--- src/rtl/rf_wport_arb.sv ---
// Register-file write-port arbiter: pipeline writeback vs buffered multicycle
// results, with a one-cycle drain stall when a buffered result starves.
module rf_wport_arb #(
  parameter int FIFO_DEPTH   = 2,
  parameter int STARVE_LIMIT = 3
) (
  input  logic        clk_i,
  input  logic        rst_ni,
  input  logic        wb_v_i,
  input  logic [4:0]  wb_rd_i,
  input  logic [31:0] wb_data_i,
  input  logic        mc_v_i,
  input  logic [4:0]  mc_rd_i,
  input  logic [31:0] mc_data_i,
  output logic        mc_ready_o,
  output logic        rf_w_v_o,
  output logic [4:0]  rf_rd_o,
  output logic [31:0] rf_data_o,
  output logic        stall_v_o
);

  localparam int AW = (FIFO_DEPTH > 1) ? $clog2(FIFO_DEPTH) : 1;
  localparam int CW = $clog2(FIFO_DEPTH + 1);
  localparam int SW = $clog2(STARVE_LIMIT + 1);

  typedef enum logic [1:0] {IDLE, WAIT, DRAIN} state_e;

  state_e        state_q, state_d;
  logic [AW-1:0] wptr_q, wptr_d;
  logic [AW-1:0] rptr_q, rptr_d;
  logic [CW-1:0] cnt_q, cnt_d;
  logic [SW-1:0] starve_q, starve_d;
  logic [SW-1:0] starve_inc;

  logic [4:0]  rd_mem_q   [FIFO_DEPTH];
  logic [31:0] data_mem_q [FIFO_DEPTH];

  logic full, empty, push, pop, wb_win;
  logic [4:0]  win_rd;
  logic [31:0] win_data;

  assign full  = (cnt_q == CW'(FIFO_DEPTH));
  assign empty = (cnt_q == '0);
  assign mc_ready_o = !full;
  assign push = mc_v_i && !full;

  assign wb_win = wb_v_i && (state_q != DRAIN);
  assign pop    = !wb_win && !empty;

  assign win_rd   = wb_win ? wb_rd_i : rd_mem_q[rptr_q];
  assign win_data = wb_win ? wb_data_i : data_mem_q[rptr_q];

  // x0 writes still consume their slot; only the enable is suppressed
  assign rf_w_v_o  = rst_ni && (wb_win || pop) && (win_rd != 5'd0);
  assign rf_rd_o   = win_rd;
  assign rf_data_o = win_data;
  assign stall_v_o = (state_q == DRAIN);

  assign starve_inc = (starve_q == SW'(STARVE_LIMIT)) ? starve_q
                                                     : starve_q + SW'(1);

  always_comb begin
    wptr_d   = push ? wptr_q + AW'(1) : wptr_q;
    rptr_d   = pop  ? rptr_q + AW'(1) : rptr_q;
    cnt_d    = cnt_q;
    starve_d = '0;
    state_d  = state_q;
    unique case ({push, pop})
      2'b10:   cnt_d = cnt_q + CW'(1);
      2'b01:   cnt_d = cnt_q - CW'(1);
      default: cnt_d = cnt_q;
    endcase
    if (!empty && !pop) starve_d = starve_inc;
    unique case (state_q)
      IDLE: if (push) state_d = WAIT;
      WAIT: begin
        if (cnt_d == '0)
          state_d = IDLE;
        else if (!pop && starve_inc == SW'(STARVE_LIMIT))
          state_d = DRAIN;
      end
      DRAIN: state_d = (cnt_d != '0) ? WAIT : IDLE;
      default: state_d = IDLE;
    endcase
  end

  always_ff @(posedge clk_i or negedge rst_ni) begin
    if (!rst_ni) begin
      state_q  <= IDLE;
      wptr_q   <= '0;
      rptr_q   <= '0;
      cnt_q    <= '0;
      starve_q <= '0;
    end else begin
      state_q  <= state_d;
      wptr_q   <= wptr_d;
      rptr_q   <= rptr_d;
      cnt_q    <= cnt_d;
      starve_q <= starve_d;
    end
  end

  always_ff @(posedge clk_i) begin
    if (push) begin
      rd_mem_q[wptr_q]   <= mc_rd_i;
      data_mem_q[wptr_q] <= mc_data_i;
    end
  end

endmodule

--- config.mk ---
export PLATFORM = ihp-sg13g2
export DESIGN_NAME = rf_wport_arb
export DESIGN_NICKNAME = d
export VERILOG_FILES = /design/src/rtl/rf_wport_arb.sv
export SDC_FILE = /design/constraint.sdc
export NUM_CORES = 1
export LEC_CHECK = 0
export ABC_AREA = 1
export BUFFER_PORTS_ARGS = -buffer_cell sg13g2_buf_2
export CAP_MARGIN = 20
export CORE_UTILIZATION = 54
export DETAILED_ROUTE_END_ITERATION = 12
export PLACE_DENSITY = 0.86
export SYNTH_ARGS = -nofsm -noshare
export SYNTH_HDL_FRONTEND = slang
export SYNTH_SLANG_ARGS = --single-unit
--- constraint.sdc ---
create_clock -name clk_i -period 1.3 [get_ports clk_i]
set_clock_uncertainty 0.2 [all_clocks]
set_input_delay 0.065 -clock clk_i [delete_from_list [all_inputs] [get_ports clk_i]]
set_output_delay 0.065 -clock clk_i [all_outputs]
set_load 0.01 [all_outputs]
## Word-level counts from Yosys, hierarchy flattened

Memory sizes are Yosys's and may differ from the RTL's.
Cells that the tools add are included.

| storage, ports and cells | value |
|---|---|
| register bits after elaboration | 8 |
| bits in writable memories | 74 |
| input port bits | 78 |
| output and inout bits | 40 |
| logic and storage cells | 52 |
| memories | 2 |

Memory list:

| name | words | width | read ports | clocked after Yosys merged registers in | write ports | line | text |
|---|---|---|---|---|---|---|---|
| data_mem_q | 2 | 32 | 1 | 0 | 1 | 36 | `logic [31:0] data_mem_q [FIFO_DEPTH];` |
| rd_mem_q | 2 | 5 | 1 | 0 | 1 | 35 | `logic [4:0] rd_mem_q [FIFO_DEPTH];` |

| cells by class | value |
|---|---|
| add/subtract/negate cells | 5 |
| equal/unequal tests | 10 |
| mux-type cells | 12 |
| reductions and logical operators | 18 |

Operators with widths:

| operator | number |
|---|---|
| $mux 32 | 1 |
| $eq 2x2->1 const B | 5 |
| $mux 2 | 5 |
| $logic_and 1x1->1 | 7 |
| $logic_not 2->1 | 3 |
| $pmux 2 s3 | 1 |
| $mux 5 | 1 |
| $reduce_bool 5->1 | 1 |
| $add 2x1->2 const B | 2 |
| $eq 2x1->1 const B | 2 |
| $logic_not 1->1 | 4 |
| $ne 2x2->1 const B | 2 |
| $pmux 2 s2 | 1 |
| $mux 1 | 3 |
| $ne 3x3->1 const B | 1 |
| $add 1x1->1 const B | 2 |
| $reduce_and 2->1 | 1 |
| $reduce_bool 2->1 | 1 |
| $sub 2x1->2 const B | 1 |
| $logic_or 1x1->1 | 1 |

## Depth between registers and ports, before layout

Gate-level depths: netlist (run 1).

| depth | value |
|---|---|
| depth after elaboration | 9 |
| mapped depth | 9 |
| mapped depth without buffers | 8 |

## Worst setup path after synthesis (run 1)

OpenSTA, ideal clock, no wires.

| timing | value |
|---|---|
| kind | register to register |
| start point | reg cnt_q[0] |
| end point | mem data_mem_q[0][10] |
| library setup time | 126 ps |
| arrival | 725 ps |
| required time | 974 ps |
| slack | 249 ps |
| stages on the path, launching flop included | 9 |
| path buffers | 2 |
| period minus slack after synthesis | 1051 ps |
| path through | dfrbpq_1 > inv_4 > nand2_2 > nand2_2 > inv_2 > nand2b_2 > buf_8 > buf_16 > o21ai_1 |

| between the ends | value |
|---|---|
| cells in the longest elaborated chain, start to end | 5 |

RTL lines:

| item | line | text |
|---|---|---|
| start, declared | 31 | `logic [CW-1:0] cnt_q, cnt_d;` |
| start signal, assigned | 98 | `cnt_q <= cnt_d;` |
| $eq 2x2->1 | 42 | `assign full = (cnt_q == CW'(FIFO_DEPTH));` |
| $logic_not 1->1 | - |  |
| named net mc_ready_o | 15 | `output logic mc_ready_o,` |
| $logic_and 1x1->1 | 45 | `assign push = mc_v_i && !full;` |
| $mux 1 | 104 | `if (push) begin` |
| $mux 1 (implied by the code) | 106 | `data_mem_q[wptr_q] <= mc_data_i;` |
| end, declared | 36 |  |

The timed path passes the listed nets, and every way through them passes these cells.

## Worst setup path after layout (run 1)

| timing | value |
|---|---|
| start point | reg rptr_q |
| end point | out rf_w_v_o |

| between the ends | value |
|---|---|
| cells in the longest elaborated chain, start to end | 4 |

RTL lines:

| item | line | text |
|---|---|---|
| start, declared | 30 | `logic [AW-1:0] rptr_q, rptr_d;` |
| start signal, assigned | 97 | `rptr_q <= rptr_d;` |
| $mem_v2 2x5 | - |  |
| $mux 5 | 50 | `assign win_rd = wb_win ? wb_rd_i : rd_mem_q[rptr_q];` |
| $reduce_bool 5->1 | 54 | `assign rf_w_v_o = rst_ni && (wb_win \|\| pop) && (win_rd != 5'd0);` |
| $logic_and 1x1->1 | 54 |  |
| end, declared | 16 | `output logic rf_w_v_o,` |

No other way between the ends.

==> results of run 1 <==
[power by group through the flow]
stage               Combinational [µW]  Clock [µW]  Sequential [µW]
floorplan                         2380           0             5360
global placement                  2900           0             5440
detailed placement                3020           0             5490
CTS                               3420        1650             5460
global route                      4190        1770             5570
finish                            3810        1640             5500
[through the flow]
| stage | instance area (µm²) | worst slack, ns |
|---|---|---|
| after global routing | 11460 | -0.3282 |
| after floorplan | 8502 | 0.2485 |
| after CTS | 11210 | -0.1835 |
| after detailed placement | 9451 | 0.05297 |
| after global placement | 9451 | 0.1198 |
| final | 11460 | -0.2110 |
[critical path, cell delays in order, from the launching register on]
cell      delay, ns
dfrbpq_2       0.21
buf_8          0.10
nand2_1        0.04
nor2b_2        0.12
a21o_1         0.13
nand3_1        0.12
nor2b_2        0.07
nor2_1         0.04
buf_2          0.08
[path summary, 6_finish.rpt]
path                       depth (start not counted)               end              from
max                                                8          rf_w_v_o            rptr_q
min                                                2  data_mem_q[1][4]  data_mem_q[1][4]
max reg2reg                                       12        state_q[0]        state_q[0]
min reg2reg                                        2  data_mem_q[1][4]  data_mem_q[1][4]
max in group asynchronous                          3       starve_q[0]            rst_ni
min in group asynchronous                          3        state_q[1]            rst_ni
[registers in the layout (all words and copies together) (netlist names)]
name and flops:
rptr_q 1, state_q 2, cnt_q 2, rd_mem_q 10, wptr_q 1, starve_q 2
data_mem_q 64
[routing by layer]
layer | up-vias | wire length (µm)
Metal1 | 2219 | -
Metal2 | 1959 | 10850
Metal5 | - | 0
Metal3 | 195 | 6625
Metal4 | 2 | 1280
[timing repair]
action	in CTS	in global routing
hold buffers	40	0
resized for setup	75	35
setup buffers	13	12
endpoints found under the setup margin	37	59
pin swaps	5	9
gates cloned	0	0
endpoints found under the hold margin	89	0
[area by class of cell]
cell class / instances / area share (%)
clock inverter: 14 / 0.6649
multi-input combinational: 336 / 27.45
tie: 74 / 4.686
sequential: 82 / 35.11
inverter: 53 / 2.659
clock buffer: 17 / 3.419
timing repair buffer: 238 / 26.01
[cell families after synthesis]
family | after synthesis
AO/OA/AOI/OAI | 151
XOR/XNOR | 2
buffers and inverters | 85
flip-flops | 82
multiplexers | 1
other | 1
AND/OR/NAND/NOR | 182
[cell usage in the layout (no fill, tap or decap)]
master	Yosys	layout
tiehi	1	74
mux2_1	1	1
nand2b_2	1	1
nand2_1	53	52
a21oi_1	36	27
a21o_1	3	3
buf_1	1	29
buf_8	9	29
xnor2_1	2	2
nor2_2	0	24
a21oi_2	2	11
nand2b_1	36	36
o21ai_1	110	110
nand2_2	39	40
nor2b_1	6	4
buf_4	2	7
inv_2	1	3
inv_1	50	62
dfrbpq_2	0	4
inv_4	2	2
and3_1	1	1
nor2b_2	0	2
dlygate4sd3_1	0	40
buf_2	14	140
nand3_1	5	5
buf_16	6	10
dfrbpq_1	82	78
nor2_1	41	17
==> summary.md, run 1 <==
| Metric | Value |
|---|---|
| Distinct cells, synth | 24 |
| Violated checks | max-fanout violations, negative setup slack |
| Leak | between 0.2 and 0.3 µW |
| Most frequent cell after synthesis | o21ai_1 |
| DRC | 0 |
| Area share of the largest cell type after synthesis | 50.39% |
| Actual slew at the worst max-slew pin | 0.2419 ns |
| Largest area contributor in the netlist | dfrbpq_1 |
| Num ports | between 100 and 150 |
| Post-synthesis simple-gate area fraction | 19.57% |
| Clock Sinks | 82 |
| Register area | ~0.0040 mm² |
| Global Route Usage Sum | under 10% |
| RSZ-0062 raised after global routing | yes |
| Combinational share of power | between 30% and 40% |
| WL/cell | approximately 23 µm |
| Initial Util | between 50 and 60% |
| GRT Max-Usage Layer | Metal2 |
| Largest net degree at the start of global routing | 17 |
| # diodes | 0 |
| CP Data Arrival Time | between 1 and 1.5 ns |
| # port buffers | around 120 |
| GRT overflow | 0 |
| Syn avg cell area | 15.82 µm² |
| Pwr Density | between 900 and 1000 mW/mm² |
| Row count | 31 |
| Vias | 4,375 |
| Metal2 usage | 28.53% |
| H-tree levels | 4 |
| DRT Pass-1 Iters | 5 |
| Peak VDD IR | 0.03257 V |
| Kind of critical path | flip-flop to output port |
| Number of buffers created by CTS | 17 |
| Fin. max-slew vios | 0 |
| Minimum clock period | around 1.5 ns |
| FF+latch count, synth | 82 |
| FMAX | approximately 0.66 GHz |
| Startpoint types | flip-flop |
| Filler cell count | 530 |
| Hold Crit Class | flip-flop to flip-flop |
| Most common library cells after synthesis | o21ai_1, dfrbpq_1, nand2_1, inv_1, nor2_1 |
| Core area | 0.01417 mm² |
| Fin crit share | 116.2% |
| R2r setup slk | -0.05 ns |
| Max-fanout violation count | 1 |
| Total Neg Setup Slack | -5.234 ns |
| Footprint of the multi-input gates | around 0.0031 mm² |
| Status | finished, violations left |
| # setup viols final | 39 |
| Share of layout cells above drive strength 1 | between 30% and 40% |
| Final ANT Viol Nets | 0 |
| Post-Layout Cell Count | about 810 |
| Final hold vios | 0 |
| Reg clk slew, reported paths | 0.03 ns |
| WHS | roughly 0.085 ns |
| Vias in the first global route | between 4,000 and 5,000 |
| MaxCap Viol Count | 0 |
| Clk root buf | buf_4 |
| Well-tap cell count | 0 |
| Synthesized area | 0.007972 mm² |
| First-pass GRT wire length | approximately 27,000 µm |
| Post-synthesis mux area share | less than 1% |
| Synth area leaders | dfrbpq_1, o21ai_1, nand2_2 |
| Synth warn | 1 |
| Initial DRC count | 352 |
| Max-slew headroom | 90.35% |
| Xor and xnor area share after synthesis | less than 1% |
| Clock power share | 15.0% |
| Nets | 880 |
| DRT Wirelength | 18,760 µm |
| Crit. End Element | output port |
| Worst-Skew Late Latency | approximately 0.33 ns |
| Synth-to-layout area growth | 43.76% |
| Largest family of logic cells by synthesized area | simple AND/OR/NAND/NOR gates |
| Metal3 Track Usage GR | around 12% |
| Detailed placer's ending HPWL | 12,170 µm |
| Post-synthesis compound-gate area fraction | between 15 and 20% |
| P_sw | slightly above 3000 µW |
| Die Ht | 156.5 µm |
| Sequential share of the synthesized area | approximately half |
| Final worst setup slack | -0.2110 ns |
| GRT Metal4 Usage | less than 1% |
| Total chip power | between 10,000 and 15,000 µW |
| Die W | ~160 µm |
| Pint | about 8000 µW |
| CP Max Fanout | 8 |
| Switching Share | about 28% |
| Routability cong. | roughly 0.56 |
| Cells after synthesis | about 500 |
| Vias/cell | around 5.4 |
| TritonCTS clock tree | done |
| CP required | ~1.0 ns |
| CTS Buffer Depth | 2 |
| Die area | about 0.024 mm² |
| Ys flop type | dfrbpq_1 |
| Power share of the sequential group | ~50% |
| Utilization after layout | 80.86% |
| Initial antenna violation count | 0 |
| Placed Cells | 720 |
No activity file was read; power rests on OpenSTA's default activity.
==> inputs of run 2 (changes only) <==
Settings changed: SKIP_LAST_GASP set to 1.
==> summary.md, run 2 (synthesis gave the netlist of run 1 again) <==
| Metric | Value |
|---|---|
| Critical-path cell list | inv_4 -> nand2_2 -> nand2_2 -> buf_8 -> nor2_1 -> a21o_1 -> nand3_1 -> nor2b_2 -> nor2_1 -> buf_2 |
| Hold Crit Class | flip-flop to flip-flop |
| Worst-Skew Late Latency | about 0.33 ns |
| Footprint of the multi-input gates | 0.003141 mm² |
| Routability cong. | roughly 0.56 |
| CP Max Fanout | 6 |
| Max FFs per register | between 60 and 70 |
| Max-fanout violation count | 1 |
| Total Neg Setup Slack | -5.515 ns |
| Actual slew at the worst max-slew pin | around 0.25 ns |
| Global Route Usage Sum | 9.832% |
| Kind of critical path | flip-flop to output port |
| CP endpoint | rf_w_v_o |
| Leak | between 0.2 and 0.3 µW |
| Worst Setup SP | state_q[0] |
| Worst R2R End | state_q[0] |
| Filler cell count | about 540 |
| # setup viols final | 39 |
| Status | finished, violations left |
| Initial antenna violation count | 0 |
| DRT Wirelength | 18,640 µm |
| Fin crit share | 116.4% |
| Top flop regs | data_mem_q: 64 flops, rd_mem_q: 10 flops |
| Combinational share of power | 34.3% |
| MaxCap Viol Count | 0 |
| WL/cell | 22.90 µm |
| H-tree levels | 4 |
| Final ANT Viol Nets | 0 |
| Placed Cells | 720 |
| Fin. max-slew vios | 0 |
| Peak VDD IR | 0.02760 V |
| Pint | between 7000 and 8000 µW |
| Nets | 880 |
| Well-tap cell count | 0 |
| Synth-to-layout area growth | 42.90% |
| First-pass GRT wire length | roughly 27,000 µm |
| Post-route Metal2 wirelength | roughly 11,000 µm |
| Max incr delay on CP | roughly 0.2 ns |
| Number of buffers created by CTS | 17 |
| Vias/cell | about 5.4 |
| Metal4 wire length | 1190 µm |
| Startpoint types | flip-flop |
| Metal3 wire len | between 6000 and 7000 µm |
| Register area | between 0.004 and 0.005 mm² |
| Core area | 0.01417 mm² |
| Clock power share | ~15% |
| TritonCTS clock tree | done |
| R2r startpoint | state_q[0] |
| Clk root buf | buf_4 |
| Pwr Density | 951.5 mW/mm² |
| Violated checks | max-fanout violations, negative setup slack |
| Share of layout cells above drive strength 1 | around a third |
| P_sw | 3062 µW |
| Power share of the sequential group | between 50 and 60% |
| Area after DPL | between 0.009 and 0.01 mm² |
| GRT overflow | 0 |
| Die W | 156.5 µm |
| DRT Pass-1 Iters | 5 |
| FMAX | about 0.66 GHz |
| Final worst setup slack | -0.2135 ns |
| Num ports | between 100 and 150 |
| DRC | 0 |
| Crit path max-delay cell type | dfrbpq_2 |
| CTS Buffer Depth | 2 |
| CP Data Arrival Time | about 1.3 ns |
| Largest net degree at the start of global routing | 17 |
| Row count | 31 |
| Vias | approximately 4,400 |
| Die area | ~0.024 mm² |
| Clock Sinks | 82 |
| RSZ-0062 raised after global routing | yes |
| Most frequent cells in the layout | buf_2, o21ai_1, dfrbpq_1 |
| Crit. End Element | output port |
| Die Ht | roughly 160 µm |
| Hold path start | data_mem_q[1][4] |
| Initial DRC count | about 360 |
| Reg clk slew, reported paths | around 0.04 ns |
| # diodes | 0 |
| Finished Cell Area | between 0.01 and 0.015 mm² |
| Final hold vios | 0 |
| Most common cell after layout, fill and taps aside | buf_2 |
| Vias in the first global route | approximately 4,200 |
| # port buffers | about 120 |
| Top reg by flops | data_mem_q |
| Max-slew headroom | approximately 90% |
| Initial Util | 56.25% |
| Minimum clock period | roughly 1.5 ns |
| Reg2Reg Depth | 12 |
| R2r setup slk | -0.05 ns |
| Post-Layout Cell Count | between 800 and 900 |
| Switching Share | roughly 28% |
| CP required | just over 1 ns |
| Detailed placer's ending HPWL | 12,170 µm |
run 2: cell type report:
type	instances	share of cell area, %
tie cells	74	4.714
clock buffers	17	3.440
multi-input cells	336	27.57
inverters	53	2.660
flip-flops and latches	82	35.32
clock inverters	14	0.6689
repair buffers	238	25.63
run 2: worst min path at each step:
stage,end,slack (ns),cells past startpoint
floorplan,cnt_q[0],-0.04,0
global placement,data_mem_q[1][12],0.06,3
detailed placement,data_mem_q[1][0],0.06,3
CTS,rptr_q,0.07,7
global route,data_mem_q[1][13],0.09,4
finish,data_mem_q[1][4],0.09,2
run 2: metal layers:
layer   up-vias  global-route usage (%)  share of wire [%]
Metal5        -                       0                  0
Metal4        0                  0.1867                6.4
Metal1     2215                       -                  -
Metal2     2014                   28.53                 58
Metal3      199                   12.50                 36
run 2: what timing repair did:
item | CTS | global route
resized for setup | 71 | 27
hold endpoints to repair | 89 | 0
endpoints found under the setup margin | 37 | 59
setup buffers | 13 | 11
hold buffers | 40 | 0
pin swaps | 5 | 8
run 2: critical path, delay by kind of cell (launching register included):
kind | cells | cell delay [ns]
AO/OA/AOI/OAI | 1 | 0.09
buffers and inverters | 3 | 0.22
flip-flops | 1 | 0.20
AND/OR/NAND/NOR | 6 | 0.41
run 2: power by group through the flow:
| stage | registers (µW) | clock network, µW | logic [µW] |
|---|---|---|---|
| global route | 5560 | 1770 | 4090 |
| CTS | 5460 | 1650 | 3390 |
| global placement | 5440 | 0 | 2900 |
| finish | 5480 | 1640 | 3710 |
| detailed placement | 5490 | 0 | 3020 |
| floorplan | 5360 | 0 | 2380 |
run 2: metrics by stage:
| stage | util [%] | hold WS [ns] | setup WS, ns | total power (µW) |
|---|---|---|---|---|
| 6_report | 80.38 | 0.08522 | -0.2135 | 10840 |
| 5_1_grt | 80.38 | 0.08644 | -0.3232 | 11420 |
| 4_1_cts | 78.89 | 0.07344 | -0.1835 | 10510 |
| 3_5_place_dp | 66.68 | 0.05893 | 0.05297 | 8507 |
| 3_3_place_gp | 66.68 | 0.05696 | 0.1198 | 8339 |
| 2_1_floorplan | - | -0.03799 | 0.2485 | 7735 |
==> inputs of run 3 (changes only) <==
Settings changed: CORE_UTILIZATION 54 to 57, PLACE_DENSITY 0.86 to 0.89.
Clock period 1.3 ns to 2 ns, I/O delays scaled along.
==> summary.md, run 3 (synthesis gave the netlist of run 1 again) <==
| Metric | Value |
|---|---|
| Setup Buffers After CTS | 0 |
| Worst Hold Endpoint | starve_q[0] |
| R2r setup slk | roughly 0.54 ns |
| Die W | 153.3 µm |
| Num ports | between 100 and 150 |
| Final hold vios | 0 |
| Finished Cell Area | about 0.010 mm² |
| Reg2Reg Depth | 8 |
| Max-slew headroom | between 90% and 100% |
| Global Route Usage Sum | 9.369% |
| Number of buffers created by CTS | 17 |
| Leak | 0.2570 µW |
| Max incr delay on CP | 0.23 ns |
| Crit path max-delay cell type | dfrbpq_1 |
| Startpoint types | flip-flop |
| Largest delay share family, worst path | buffers and inverters |
| CP dominant cell by count | buf_1 |
| Max-fanout violation count | 1 |
| # port buffers | around 120 |
| TritonCTS clock tree | done |
| Synth-to-layout area growth | 30.82% |
| Total chip power | 6579 µW |
| Hold path start | starve_q[0] |
| Vias/cell | 5.102 |
| MaxCap Viol Count | 0 |
| Worst R2R End | data_mem_q[0][31] |
| Pwr Density | 630.8 mW/mm² |
| Fin. max-slew vios | 0 |
| Detailed placer's ending HPWL | about 12,000 µm |
| Total Neg Setup Slack | 0 ns |
| # diodes | 0 |
| RSZ-0062 raised after global routing | no |
| Top flop regs | data_mem_q: 64 flops, rd_mem_q: 10 flops |
| CP Data Arrival Time | ~1.5 ns |
| Kind of critical path | flip-flop to output port |
| Die Ht | between 150 and 200 µm |
| Hold Crit Class | flip-flop to flip-flop |
| Actual slew at the worst max-slew pin | 0.2192 ns |
| Reg clk slew, reported paths | 0.03 ns |
| CP Max Fanout | 7 |
| Clock Sinks | between 80 and 90 |
| Peak VDD IR | 0.01233 V |
| Placed Cells | a little over 700 |
| Violated checks | max-fanout violations |
| Hold path cells | 1 |
| Share of layout cells above drive strength 1 | a little under a quarter |
| Status | finished, violations left |
| Row count | 30 |
| Core area | between 0.01 and 0.015 mm² |
| # setup viols final | 0 |
| Vias | 4,015 |
| Crit. End Element | output port |
| Max FFs per register | 64 |
| Clk root buf | buf_4 |
| Well-tap cell count | 0 |
| DRT Wirelength | between 15,000 and 20,000 µm |
| CTS Buffer Depth | 2 |
| Minimum clock period | approximately 1.8 ns |
| Fin crit share | roughly nine tenths |
| DRT Pass-1 Iters | 4 |
| CP required | about 1.7 ns |
| Critical-path cell list | nand2_2 -> nand2_2 -> buf_1 -> buf_1 -> buf_1 -> nor2_1 -> a21oi_1 -> buf_2 |
| DRC | 0 |
| Area after DPL | a little over 0.009 mm² |
| First-pass GRT wire length | 25,450 µm |
| Initial DRC count | ~220 |
| Top reg by flops | data_mem_q |
| Nets | roughly 850 |
| Initial Util | between 50% and 60% |
| Final ANT Viol Nets | 0 |
| R2r startpoint | cnt_q[0] |
| FMAX | about 0.56 GHz |
| Largest net degree at the start of global routing | 17 |
| Buffers plus inverters on the worst setup path | 4 |
| Routability cong. | roughly 0.55 |
| Pre-CTS setup slack | between 0.5 and 0.6 ns |
| WL/cell | ~20 µm |
| Most common cell after layout, fill and taps aside | buf_2 |
| Vias in the first global route | approximately 4,000 |
| H-tree levels | 4 |
| GRT overflow | 0 |
| Initial antenna violation count | 0 |
| Worst-Skew Late Latency | ~0.33 ns |
| Post-Layout Cell Count | 787 |
| Most frequent cells in the layout | buf_2, o21ai_1, dfrbpq_1 |
| Die area | roughly 0.023 mm² |
| Final worst setup slack | between 0.2 and 0.25 ns |
-- run 3: cell types whose count changed in the layout (fill, tap and decap cells not counted), moves of 8 or more --
cell / before / now
nor2_2: 24 / 0
buf_2: 137 / 117
nor2_1: 17 / 41
a21oi_1: 28 / 36
buf_1: 33 / 54
a21oi_2: 10 / 2
buf_8: 27 / 16
buf_16: 9 / 0
buf_4: 9 / 1
-- run 3: how the worst max path moves through the flow --
stage | slack (ns) | from | to | cells past startpoint
after detailed placement | 0.57 | cnt_q[0] | data_mem_q[1][31] | 10
after floorplan | 0.95 | cnt_q[0] | data_mem_q[0][10] | 8
after global routing | 0.06 | state_q[1] | rf_data_o[25] | 8
final | 0.22 | state_q[1] | rf_data_o[23] | 8
after global placement | 0.63 | cnt_q[0] | rd_mem_q[0][4] | 8
after CTS | 0.22 | state_q[1] | rf_data_o[23] | 8
-- run 3: final cells by class --
| type | count | area (µm²) |
|---|---|---|
| Fill cell | 578 | 2907 |
| Multi-Input combinational cell | 336 | 2999 |
| Timing Repair Buffer | 211 | 2107 |
| Inverter | 53 | 301.2 |
| Tie cell | 74 | 537.1 |
| Clock buffer | 17 | 391.9 |
| Sequential cell | 82 | 4017 |
| Clock inverter | 14 | 76.20 |
-- run 3: worst register-to-register path, stage by stage, from the launching register on --
cell      delay, ns
dfrbpq_1       0.22
inv_4          0.04
nand2_2        0.05
nand2_2        0.09
inv_2          0.05
nand2b_2       0.12
buf_1          0.21
buf_1          0.19
o21ai_1        0.15
-- run 3: repair_timing --
action / 4_1_cts / 5_1_grt
hold buffers: 40 / 0
hold endpoints to repair: 89 / 0
resized for setup: 0 / 0
-- run 3: where the power goes --
part | internal [µW] | switching [µW] | total [µW]
registers | 3260 | 291 | 3550
clock network | 624 | 443 | 1070
logic | 869 | 1100 | 1960
total | 4750 | 1830 | 6580
-- run 3: layer usage --
metal   global-route usage (%)  vias up  wire length (µm)
Metal1                       -     2159                 -
Metal2                   27.04     1748              9589
Metal3                   12.16      106              5901
Metal4                  0.1359        2               492
Metal5                       0        -                 7
-- run 3: through the flow --
| step | hold WS [ns] | utilization (%) |
|---|---|---|
| after floorplan | -0.002992 | - |
| after global placement | 0.06099 | 69.80 |
| after detailed placement | 0.06568 | 69.80 |
| after CTS | 0.07517 | 78.20 |
| after global routing | 0.09827 | 78.20 |
| final | 0.07410 | 78.20 |
